<file path="config.mk">
export PLATFORM = ihp-sg13g2
export DESIGN_NAME = mem_arbiter
export DESIGN_NICKNAME = d
export VERILOG_FILES = /design/src/rtl/mem_arbiter.sv
export SDC_FILE = /design/constraint.sdc
export NUM_CORES = 1
export LEC_CHECK = 0
export BUFFER_PORTS_ARGS = -buffer_cell sg13g2_buf_2
export CORE_UTILIZATION = 45
export CTS_BUF_LIST = sg13g2_buf_16
export CTS_CLUSTER_SIZE = 6
export DETAILED_ROUTE_END_ITERATION = 8
export PLACE_DENSITY = 0.95
export REMOVE_ABC_BUFFERS = 1
export SYNTH_ARGS = -nofsm -noshare
export SYNTH_HDL_FRONTEND = slang
export SYNTH_SLANG_ARGS = --single-unit
</file>
<file path="constraint.sdc">
create_clock -name clk -period 3.49 [get_ports clk]
set_clock_uncertainty 0.15 [all_clocks]
set_input_delay 0.349 -clock clk [delete_from_list [all_inputs] [get_ports clk]]
set_output_delay 0.349 -clock clk [all_outputs]
set_load 0.005 [all_outputs]
</file>
<file path="src/rtl/mem_arbiter.sv">
// mem_arbiter: shares one single-port word RAM between the fetch and data ports, data first on conflict
module mem_arbiter #(
    parameter int ADDR_W = 12
) (
    input  logic              clk,
    input  logic              reset,
    input  logic              i_req,
    input  logic [31:0]       i_addr,
    output logic              i_ready,
    output logic [31:0]       i_rdata,
    input  logic              d_req,
    input  logic [31:0]       d_addr,
    input  logic [3:0]        d_byteen,
    input  logic [31:0]       d_wdata,
    output logic              d_ready,
    output logic [31:0]       d_rdata,
    output logic              mem_en,
    output logic [ADDR_W-1:0] mem_addr,
    output logic [3:0]        mem_byteen,
    output logic [31:0]       mem_wdata,
    input  logic [31:0]       mem_rdata
);
    localparam logic [1:0] IDLE  = 2'd0;
    localparam logic [1:0] ACK_I = 2'd1;
    localparam logic [1:0] ACK_D = 2'd2;

    logic [1:0]  state, state_nxt;
    logic [31:0] i_hold, d_hold;
    logic        d_wr_q;
    logic        i_gnt, d_gnt;
    logic        unused_bits;

    assign unused_bits = ^{i_addr[31:ADDR_W+2], i_addr[1:0], d_addr[31:ADDR_W+2], d_addr[1:0]};

    // Grant, RAM drive and ack outputs; the acking port is masked so its held req is not reissued,
    // and nothing is issued while reset is high.
    always_comb begin
        d_gnt      = d_req & (state != ACK_D) & ~reset;
        i_gnt      = i_req & (state != ACK_I) & ~reset & ~d_gnt;
        mem_en     = d_gnt | i_gnt;
        mem_addr   = d_gnt ? d_addr[ADDR_W+1:2] : i_gnt ? i_addr[ADDR_W+1:2] : '0;
        mem_byteen = d_gnt ? d_byteen : 4'b0;
        mem_wdata  = d_gnt ? d_wdata : 32'b0;
        state_nxt  = d_gnt ? ACK_D : i_gnt ? ACK_I : IDLE;
        i_ready    = (state == ACK_I);
        d_ready    = (state == ACK_D);
        i_rdata    = i_ready ? mem_rdata : i_hold;
        d_rdata    = (d_ready & ~d_wr_q) ? mem_rdata : d_hold;
    end

    // State advance and capture of returned read data so it stays visible after the ack pulse.
    always_ff @(posedge clk or posedge reset) begin
        if (reset) begin
            state  <= IDLE;
            d_wr_q <= 1'b0;
            i_hold <= 32'b0;
            d_hold <= 32'b0;
        end else begin
            state  <= state_nxt;
            d_wr_q <= d_gnt & (|d_byteen);
            if (i_ready) i_hold <= mem_rdata;
            if (d_ready & ~d_wr_q) d_hold <= mem_rdata;
        end
    end
endmodule

</file>
## Word level (Yosys, flattened, before mapping)

Index checks and enable logic that the tools add are counted.

| word-level totals | value |
|---|---|
| logic and storage cells | 28 |
| bits in registers | 67 |
| output and inout bits | 115 |
| input bits | 136 |

| cells by class | value |
|---|---|
| mux-type cells | 8 |
| equality and inequality tests | 4 |
| reductions and logical operators | 1 |
| bitwise operators | 11 |

Operators by type and width:

| kind | number |
|---|---|
| 32-bit two-way mux | 3 |
| 12-bit two-way mux | 2 |
| 1-bit bitwise AND | 7 |
| 4-bit two-way mux | 1 |
| 4-bit OR reduction | 1 |
| 1-bit inverter | 3 |
| 2-bit by 1-bit == test with 1-bit output, second input constant | 1 |
| 2-bit == test, second input constant | 1 |
| 2-bit two-way mux | 1 |
| 2-bit by 1-bit inequality test with 1-bit output, second input constant | 1 |
| 2-bit inequality test, second input constant | 1 |
| 1-bit two-way mux | 1 |
| 1-bit bitwise OR | 1 |

## Longest topological paths before layout

Gate-level depths: netlist of run 1.

| depth | value |
|---|---|
| depth in word-level cells | 7 |
| mapped depth | 6 |
| mapped depth without buffers | 3 |

## Least setup slack after synthesis of run 1

OpenSTA, ideal clock, no wires.

| path | value |
|---|---|
| path type | input to output |
| start | in d_req |
| end | out mem_wdata[12] |
| slack | 2110 ps |
| arrival time | 881 ps |
| cell stages on the path | 6 |
| path buffers | 3 |
| cell sequence | nor2b_2 -> and2_1 -> buf_1 -> buf_8 -> buf_8 -> and2_1 |

| between the ends | value |
|---|---|
| word-level cells in the longest chain between the ends | 3 |

Ends and longest elaborated chain:

| element | RTL line | source |
|---|---|---|
| start: declaration | 11 | `input logic d_req,` |
| 1-bit bitwise AND (2 in series) | 38 | `d_gnt = d_req & (state != ACK_D) & ~reset;` |
| 32-bit two-way mux | 43 | `mem_wdata = d_gnt ? d_wdata : 32'b0;` |
| end: declaration | 20 | `output logic [31:0] mem_wdata,` |

Every way passes these cells.

## Worst setup path after layout of run 1

| path | value |
|---|---|
| start | reg state[0] |
| end | out d_rdata[1] |

| between the ends | value |
|---|---|
| word-level cells in the longest chain between the ends | 3 |

Ends and longest elaborated chain:

| element | RTL line | source |
|---|---|---|
| start: declaration | 27 | `logic [1:0] state, state_nxt;` |
| start signal: assignment | 59 | `state <= state_nxt;` |
| 2-bit == test | 46 | `d_ready = (state == ACK_D);` |
| 1-bit bitwise AND | 48 | `d_rdata = (d_ready & ~d_wr_q) ? mem_rdata : d_hold;` |
| 32-bit two-way mux | 48 |  |
| end: declaration | 16 | `output logic [31:0] d_rdata,` |

Every way passes these cells.

==> results_dict.tcl, run 1 <==
set metrics [dict create \
    fmax_ghz 0.477 \
    globalplace.congestion 0.655 \
    pwr-share-seq_pct 48.0 \
    whs_endpoint "i_hold[0]" \
    grt_remaining_overflow 0 \
    synthFlopType "dfrbpq_1" \
    synth_top_cell_area_share_pct 60.4 \
    critPathTopFamily "buffers and inverters" \
    hpwlAfterDp_um 12500 \
    numCtsBuffers 17 \
    r2r_slack_ps 1910 \
    comb_power_share_pct 15.2 \
    grt_max_degree 17 \
    ys_seq_area_share_pct 60.4 \
    die_x_um 145 \
    h-tree-depth 4 \
    p_clk_share_pct 36.8 \
    clock_path_buffers 2 \
    cp_cell_sequence "nand2b_2 > nor2_2 > buf_1 > buf_1 > mux2_1 > buf_2" \
    antenna_found_initial 0 \
    internal-power_uw 2200 \
    finalCritPeriodShare_pct 60.1 \
    drt_pass1_iterations 4 \
    clkTransAtPathRegs_ps 20 \
    cts_sinks 67 \
    synth.distinct_cells 19 \
    reg2reg_depth 5 \
    grt_pass1_vias 2775 \
    yosysTopAreaCell "dfrbpq_1" \
    nets 613 \
    cp.arrival_ps 1600 \
    ctsResizeCount 0 \
    hold_class "flop to flop" \
    ant_nets 0 \
    cp_slowest_cell "buf_1" \
    ir_worst_vdd_uv 2520 \
    drc 0 \
    fin_crit_ps 2100 \
    maxSlewViolCount 0 \
    hold_slack_ps 167 \
    syn_to_final_growth_pct 50.6 \
    cp-startpoint "state[0]" \
    grt_pass1_wl_um 22600 \
    grtUsageTotal_pct 9.91 \
    worstPathMaxFanout 8 \
    rr_startpoint "state[0]" \
    r2r-end "d_hold[1]" \
    start_kind "flop" \
    wl_per_cell_um 31.5 \
    yosys.cell_count.top_type "dfrbpq_1" \
    holdPathStages 1 \
    max_stage_delay_ps 260 \
    critPathBufInv 3 \
    fin_setup_tns_ps 0 \
    power.density_mw_per_mm2 328 \
    worst_slew_margin_rel_pct 88.0 \
    grt_setup_unrepaired "no" \
    ys_ff_latch 67 \
    worstSetupPathType "flop to output port" \
    syn-cell-area_mm2 0.00543 \
    p_leak_uw 0.293 \
    clkLatencyLatePin_ps 200 \
    violations "max-fanout violations" \
    dieArea_mm2 0.0210 \
    tap_cells 0 \
    via_per_inst 5.41 \
    end_kind "output port" \
    ys_top_cells_by_count "67 x dfrbpq_1, 64 x mux2_1, 37 x and2_1, 13 x nand2_1" \
    ys_warn_count 1 \
    setup_slack_ps 1390 \
    synth.area.top_cells "dfrbpq_1 60%, mux2_1 21%, and2_1 6.2%" \
    tritoncts "built" \
    avgSynthCellArea_um2 23.1 \
    start_util_pct 46.9 \
    vias 2641 \
    drive_above_1_share_pct 47.1 \
    status "finished with violations" \
    clockRootBuffer "buf_16" \
    first_iter_violations 144 \
    drv_cap 0 \
    cts_hold_buf 0 \
    dp_slack_ps 1600 \
    placementRows 28 \
    drt-total-wl_um 15400 \
    dieHeight_um 145 \
    cp.required_ps 2990 \
    pin_count 251 \
    worst_pin_slew_ps 301 \
    cts_setup_buffers 0 \
    antennaDiodeCount 0 \
    switching_share_pct 18.2 \
    hold_violations 0 \
    port-buffer-count 210 \
    drv_fanout 1 \
    cp_common_cell "buf_1" \
    netlist_instances 235 \
    p_sw_uw 488 \
    hold_start "i_hold[0]" \
    design.core.area_mm2 0.0116 \
    setup_viol 0 \
]
## worst max-delay path by stage
stage          slack [ps]  cells past startpoint           to
2_1_floorplan        1610                      1    d_hold[0]
4_1_cts              1360                      6  d_rdata[28]
6_report             1390                      6   d_rdata[1]
5_1_grt              1250                      6  d_rdata[28]
3_5_place_dp         1600                      6  d_rdata[13]
3_3_place_gp         1630                      6  d_rdata[16]
## power groups by stage
stage	Combinational (uW)	Clock (uW)	Sequential (uW)
6_report	408	987	1290
4_1_cts	414	997	1290
3_5_place_dp	406	0	1290
2_1_floorplan	172	0	1280
3_3_place_gp	391	0	1290
5_1_grt	446	1030	1300
## kinds of logic after synthesis
logic type             after synthesis  synth area share, %
DFF                                 67                 60.4
buffers and inverters               19                 4.18
and+or+nand+nor                     71                 11.6
AOI/OAI and AO/OA                   14                 2.40
muxes                               64                 21.4
## routing by layer
| metal | vias to the layer above | GRT usage, % | wire length [um] |
|---|---|---|---|
| Metal1 | 1348 | - | - |
| Metal5 | - | 0 | 0 |
| Metal4 | 0 | 0.0655 | 352 |
| Metal3 | 62 | 15.7 | 6980 |
| Metal2 | 1231 | 25.0 | 8050 |
## cell type report
cell class | count | area, um2
clock buffers | 17 | 771
repair buffers | 239 | 2120
multi-input cells | 149 | 1920
flip-flops and latches | 67 | 3280
inverters | 3 | 16.3
fillers | 503 | 3400
clock inverters | 13 | 70.8
## cell usage in the layout (no fill, tap or decap), drive strengths merged
cell / n
buf: 256
nor2: 2
nor4: 1
nor2b: 4
nand3: 12
mux2: 64
nand2b: 2
and2: 37
a21o: 1
o21ai: 12
nand2: 13
a21oi: 1
inv: 16
dfrbpq: 67
## registers in the layout, summed over array words and instances (netlist names)
name and count:
d_wr_q 1, i_hold 32, d_hold 32, state 2
## worst register-to-register path, stage by stage, from the launching register on
cell      delay (ps)
dfrbpq_1         190
nand2b_2         180
nor2_2           210
buf_1            230
buf_1            260
mux2_1           230
## through the flow
step	area (um2)	util, %	power, uW	instances
after detailed placement	7340	63.3	1700	458
after global placement	7340	63.3	1680	458
after CTS	8180	70.6	2700	488
after global routing	8180	70.6	2780	488
final	8180	70.6	2690	488
after floorplan	5220	-	1460	219
Power figures use the tool's default switching activity.
==> run 2, diff against run 1 <==
--- a/config.mk
+++ b/config.mk
@@ -5,12 +5,13 @@
 export SDC_FILE = /design/constraint.sdc
 export NUM_CORES = 1
 export LEC_CHECK = 0
+export ABC_AREA = 1
 export BUFFER_PORTS_ARGS = -buffer_cell sg13g2_buf_2
-export CORE_UTILIZATION = 45
+export CORE_UTILIZATION = 43
 export CTS_BUF_LIST = sg13g2_buf_16
 export CTS_CLUSTER_SIZE = 6
 export DETAILED_ROUTE_END_ITERATION = 8
-export PLACE_DENSITY = 0.95
+export PLACE_DENSITY = 0.93
 export REMOVE_ABC_BUFFERS = 1
 export SYNTH_ARGS = -nofsm -noshare
 export SYNTH_HDL_FRONTEND = slang
==> constraint.sdc (replaced) <==
create_clock -name clk -period 2.1 [get_ports clk]
set_clock_uncertainty 0.15 [all_clocks]
set_input_delay 0.21 -clock clk [delete_from_list [all_inputs] [get_ports clk]]
set_output_delay 0.21 -clock clk [all_outputs]
set_load 0.005 [all_outputs]
==> run 2 against run 1 <==
  * The flow still finishes with violations (max-fanout violations)
  * Synthesized area rose by 5.7%
  * Final cell count grew 24%
  * Total power rose by 61%
  * Setup slack got worse by 970 ps
  * Synthesized cell count rose by 45%
  * First-iteration DRC count increased by 63%
  * Clock power increased by 66%
  * Sequential cell count stayed put
  * Combinational power up 50%
  * Critical path depth up 1
  * Critical path type unchanged
  * Sequential power grew 61%
==> results_dict.tcl, run 2 <==
set metrics [dict create \
    status "finished with violations" \
    violations "max-fanout violations" \
    cts_hold_buf 0 \
    cp.required_ps 1740 \
    syn-cell-area_mm2 0.00574 \
    ys_top_cells_by_count "67 x dfrbpq_1, 47 x nand2_1, 36 x inv_1, 33 x a21oi_1" \
    first_iter_violations 234 \
    clkLatencyLatePin_ps 210 \
    yosysTopAreaCell "dfrbpq_1" \
    ir_worst_vdd_uv 5950 \
    clockRootBuffer "buf_16" \
    ys_ff_latch 67 \
    drt-total-wl_um 15500 \
    finalNonFillerCells 604 \
    numCtsBuffers 17 \
    setup_viol 0 \
    avgSynthCellArea_um2 16.8 \
    clkTransAtPathRegs_ps 20 \
    hpwlAfterDp_um 12900 \
    layout_commonest_cell "buf_2" \
    grt_pass1_vias 3266 \
    pin_count 251 \
    p_leak_uw 0.362 \
    antennaDiodeCount 0 \
    fmax_ghz 0.596 \
    total_power_uw 4330 \
    die_x_um 151 \
    maxSlewViolCount 0 \
    drv_fanout 1 \
    fin_util_pct 64.7 \
    seqCellArea_mm2 0.00328 \
    nets 729 \
    placementRows 30 \
    port-buffer-count 210 \
    drive_above_1_share_pct 40.4 \
    grt_setup_unrepaired "no" \
    clock_path_buffers 2 \
    netlist_instances 341 \
    worst_pin_slew_ps 308 \
    final_cell_mix "210 x buf_2, 67 x dfrbpq_1, 49 x inv_1" \
    end_kind "output port" \
    syn_to_final_growth_pct 47.1 \
    ys_warn_count 1 \
    dp_slack_ps 618 \
    drc 0 \
    multi_input_area_mm2 0.00184 \
    critPathBufInv 4 \
    ys_seq_area_share_pct 57.2 \
    dieArea_mm2 0.0227 \
    via_per_inst 5.21 \
    tritoncts "built" \
    hold_class "input pin to flop" \
    synthFlopType "dfrbpq_1" \
    drv_cap 0 \
    dieHeight_um 151 \
    cp_slowest_cell "nand3_1" \
    tap_cells 0 \
    finalCritPeriodShare_pct 79.9 \
    max_stage_delay_ps 280 \
    cts_setup_buffers 0 \
    wl_per_cell_um 25.7 \
    grt_pass1_wl_um 22800 \
    worstSetupPathType "flop to output port" \
    cp_common_cell "buf_1" \
    vias 3149 \
    dp_cells 574 \
    nFillCells 650 \
    power.density_mw_per_mm2 513 \
    start_kind "flop" \
    cp_cell_sequence "inv_2 > nand2_2 > nand3_1 > buf_1 > buf_1 > nor2b_1 > buf_2" \
    hold_violations 0 \
    antenna_found_initial 0 \
    h-tree-depth 4 \
    drt_pass1_iterations 4 \
    critPathTopFamily "buffers and inverters" \
    cts_sinks 67 \
    design.core.area_mm2 0.0131 \
    grt_remaining_overflow 0 \
    largest_registers "d_hold: 32 flops, i_hold: 32 flops, state: 2 flops" \
    start_util_pct 44.0 \
    synth.distinct_cells 20 \
    setup_slack_ps 421 \
    grt_max_degree 17 \
    globalplace.congestion 0.645 \
    yosys.cell_count.top_type "dfrbpq_1" \
    worst_slew_margin_rel_pct 87.7 \
    synth.area.top_cells "dfrbpq_1 57%, nand2_1 5.9%, a21oi_1 5.2%" \
    cp.arrival_ps 1320 \
    ctsResizeCount 0 \
    synth_top_cell_area_share_pct 57.2 \
    fin_crit_ps 1680 \
    grtUsageTotal_pct 9.31 \
    ant_nets 0 \
    worstPathMaxFanout 8 \
]
[run 2: final timing paths]
| path | start | to | slack, ps | cells after the start |
|---|---|---|---|---|
| max | state[0] | mem_byteen[3] | 420 | 7 |
| min | d_byteen[2] | d_wr_q | 40 | 3 |
| max reg2reg | state[0] | d_wr_q | 760 | 7 |
| min reg2reg | d_hold[25] | d_hold[25] | 140 | 2 |
| max in group asynchronous | reset | d_hold[7] | 920 | 5 |
| min in group asynchronous | reset | d_hold[24] | 270 | 3 |
[run 2: where the power goes]
| part | internal (uW) | switching [uW] |
|---|---|---|
| registers | 2030 | 45.6 |
| clock network | 1180 | 458 |
| logic | 299 | 314 |
[run 2: metal layers]
layer | vias to the layer above | GRT usage, % | routed length (um)
Metal5 | - | 0 | 0
Metal4 | 0 | 0.387 | 505
Metal3 | 83 | 15.9 | 7670
Metal2 | 1412 | 21.5 | 7350
Metal1 | 1654 | - | -
[run 2: stage by stage]
| step | area [um2] | hold slack, ps | TNS (ps) |
|---|---|---|---|
| after floorplan | 5330 | 138 | -11650 |
| after global placement | 7600 | 137 | 0 |
| after detailed placement | 7600 | 139 | 0 |
| after CTS | 8450 | 35.2 | 0 |
| after global routing | 8450 | 28.4 | 0 |
| final | 8450 | 42.4 | 0 |
[run 2: kinds of logic (layout without fill, tap and decap cells)]
kind of cell / Yosys count / count (layout) / synth area share [%]
AND/OR/NAND/NOR: 147 / 147 / 21.8
flip-flops: 67 / 67 / 57.2
buffers and inverters: 62 / 325 / 10.8
AO/OA/AOI/OAI: 65 / 65 / 10.3
[run 2: tightest hold or removal path: cells and delay by family]
kind            cells  cell delay (ps)
compound gates      1               60
buf+inv             2              110
[run 2: cell type report]
class / count / area share (%)
multi-input combinational: 212 / 21.8
clock buffer: 17 / 9.13
clock inverter: 13 / 0.838
inverter: 38 / 2.49
timing repair buffer: 257 / 26.9
sequential: 67 / 38.9
==> run 3, diff against run 2 <==
==> constraint.sdc (replaced) <==
create_clock -name clk -period 1.65 [get_ports clk]
set_clock_uncertainty 0.15 [all_clocks]
set_input_delay 0.165 -clock clk [delete_from_list [all_inputs] [get_ports clk]]
set_output_delay 0.165 -clock clk [all_outputs]
set_load 0.005 [all_outputs]
==> run 3 against run 2 <==
  * The run still ends with max-fanout violations unresolved
  * Global-route usage decreased by 0.13 points
  * Worst hold slack got worse by 32 ps
  * Utilization increased by 1.1 points
  * Final cell count increased by 2.3%
  * Sequential power increased by 27%
  * Highest routed layer is now Metal5
==> results_dict.tcl, run 3 (synthesis results as in run 2) <==
set metrics [dict create \
    maxSlewViolCount 0 \
    start_util_pct 44.0 \
    drt_pass1_iterations 4 \
    p_sw_uw 1030 \
    die_x_um 151 \
    final_cell_mix "216 x buf_2, 67 x dfrbpq_1, 49 x inv_1" \
    drc 0 \
    cp-startpoint "state[0]" \
    grt_max_degree 17 \
    r2r-end "d_hold[27]" \
    grt_remaining_overflow 0 \
    largest_registers "d_hold: 32 flops, i_hold: 32 flops, state: 2 flops" \
    via_per_inst 5.18 \
    tritoncts "built" \
    fin_util_pct 65.8 \
    clkLatencyLatePin_ps 200 \
    design.core.area_mm2 0.0131 \
    numCtsBuffers 17 \
    fin_crit_ps 1540 \
    pin_count 251 \
    drive_above_1_share_pct 40.5 \
    grt_pass1_wl_um 22800 \
    h-tree-depth 4 \
    internal-power_uw 4480 \
    start_kind "flop" \
    wl_metal4_um 295 \
    grt_setup_unrepaired "no" \
    antennaDiodeCount 0 \
    hpwlAfterDp_um 12700 \
    fmax_ghz 0.649 \
    clockRootBuffer "buf_16" \
    switching_share_pct 18.7 \
    grt_pass1_vias 3292 \
    worstPathMaxFanout 8 \
    pwr-share-seq_pct 47.9 \
    p_leak_uw 0.354 \
    reg2reg_depth 6 \
    cp-endpoint "mem_wdata[3]" \
    drv_fanout 1 \
    violations "max-fanout violations" \
    status "finished with violations" \
    layout_commonest_cell "buf_2" \
    power.density_mw_per_mm2 642 \
    globalplace.congestion 0.645 \
    clock_path_buffers 2 \
    dp_slack_ps 242 \
    finalCritPeriodShare_pct 93.3 \
    r2r_slack_ps 490 \
    placementRows 30 \
    worst_slew_margin_rel_pct 90.2 \
    worst_pin_slew_ps 245 \
    nets 743 \
    fin_setup_tns_ps 0 \
    p_clk_share_pct 37.7 \
    hold_class "input pin to flop" \
    ant_nets 0 \
    vias 3202 \
    top_layer "Metal5" \
    tap_cells 0 \
    drt-total-wl_um 15400 \
    grtUsageTotal_pct 9.18 \
    clkTransAtPathRegs_ps 20 \
    port-buffer-count 210 \
    worstSetupPathType "flop to output port" \
    syn_to_final_growth_pct 49.7 \
    rr_startpoint "state[1]" \
    placed_cell_area_mm2 0.00765 \
    hold_violations 0 \
    dr_wl_metal3_um 7700 \
    comb_power_share_pct 14.4 \
    setup_viol 0 \
    stdcell_area_mm2 0.00859 \
    cp.arrival_ps 1220 \
    drv_cap 0 \
    dieArea_mm2 0.0227 \
    setup_slack_ps 110 \
    ir_worst_vdd_uv 5620 \
    end_kind "output port" \
    cts_sinks 67 \
    antenna_found_initial 0 \
    wl_per_cell_um 25.0 \
    cp.required_ps 1330 \
    first_iter_violations 208 \
    dieHeight_um 151 \
    wl_metal2_um 7430 \
]
## run 3: cell count changes in the layout (fill, tap and decap cells not counted)
| cell | previous run | this run |
|---|---|---|
| buf_1 | 45 | 48 |
| dlygate4sd3_1 | 0 | 5 |
| buf_8 | 1 | 0 |
| buf_2 | 210 | 216 |
| buf_4 | 1 | 2 |
## run 3: cell type report
cell class / instances / area, um2
inverter: 38 / 210
timing repair buffer: 271 / 2420
sequential: 67 / 3280
multi-input combinational: 212 / 1840
fill: 635 / 4470
clock buffer: 17 / 771
clock inverter: 13 / 70.8
## run 3: routing by layer
metal,track usage (%),vias to the layer above
Metal4,0.143,2
Metal1,-,1683
Metal2,21.0,1430
Metal5,0,-
Metal3,16.1,87
## run 3: worst min-delay path by stage
stage,from,endpoint,cells past startpoint
2_1_floorplan,d_hold[0],d_hold[0],2
6_report,mem_rdata[30],i_hold[30],3
3_3_place_gp,d_hold[8],d_hold[8],2
5_1_grt,mem_rdata[25],d_hold[25],3
4_1_cts,mem_rdata[20],i_hold[20],3
3_5_place_dp,d_hold[5],d_hold[5],2
## run 3: through the flow
step,hold slack (ps),power (uW),cells
after floorplan,138,2950,317
after global placement,137,3400,578
after detailed placement,139,3440,580
after CTS,2.34,5550,615
after global routing,11.4,5720,618
final,10.5,5520,618
## run 3: worst max-delay path: stages, from the launching register on
cell	delay [ps]
dfrbpq_1	190
inv_2	40
nand2_2	60
nand3_1	70
buf_1	130
buf_1	90
buf_1	110
buf_2	130
nor2b_1	80
buf_2	100
## run 3: repair_timing
item                                    CTS  global route
setup buffers                             0             3
hold endpoints to repair                  5             0
endpoints found under the setup margin    0            12
hold buffers                              5             0
resized for setup                         0             1
## run 3: power by group through the flow
| stage | Combinational, uW | Clock, uW | Sequential [uW] |
|---|---|---|---|
| after floorplan | 309 | 0 | 2640 |
| after global placement | 756 | 0 | 2650 |
| after detailed placement | 784 | 0 | 2660 |
| after CTS | 801 | 2100 | 2640 |
| after global routing | 883 | 2170 | 2660 |
| final | 794 | 2080 | 2640 |
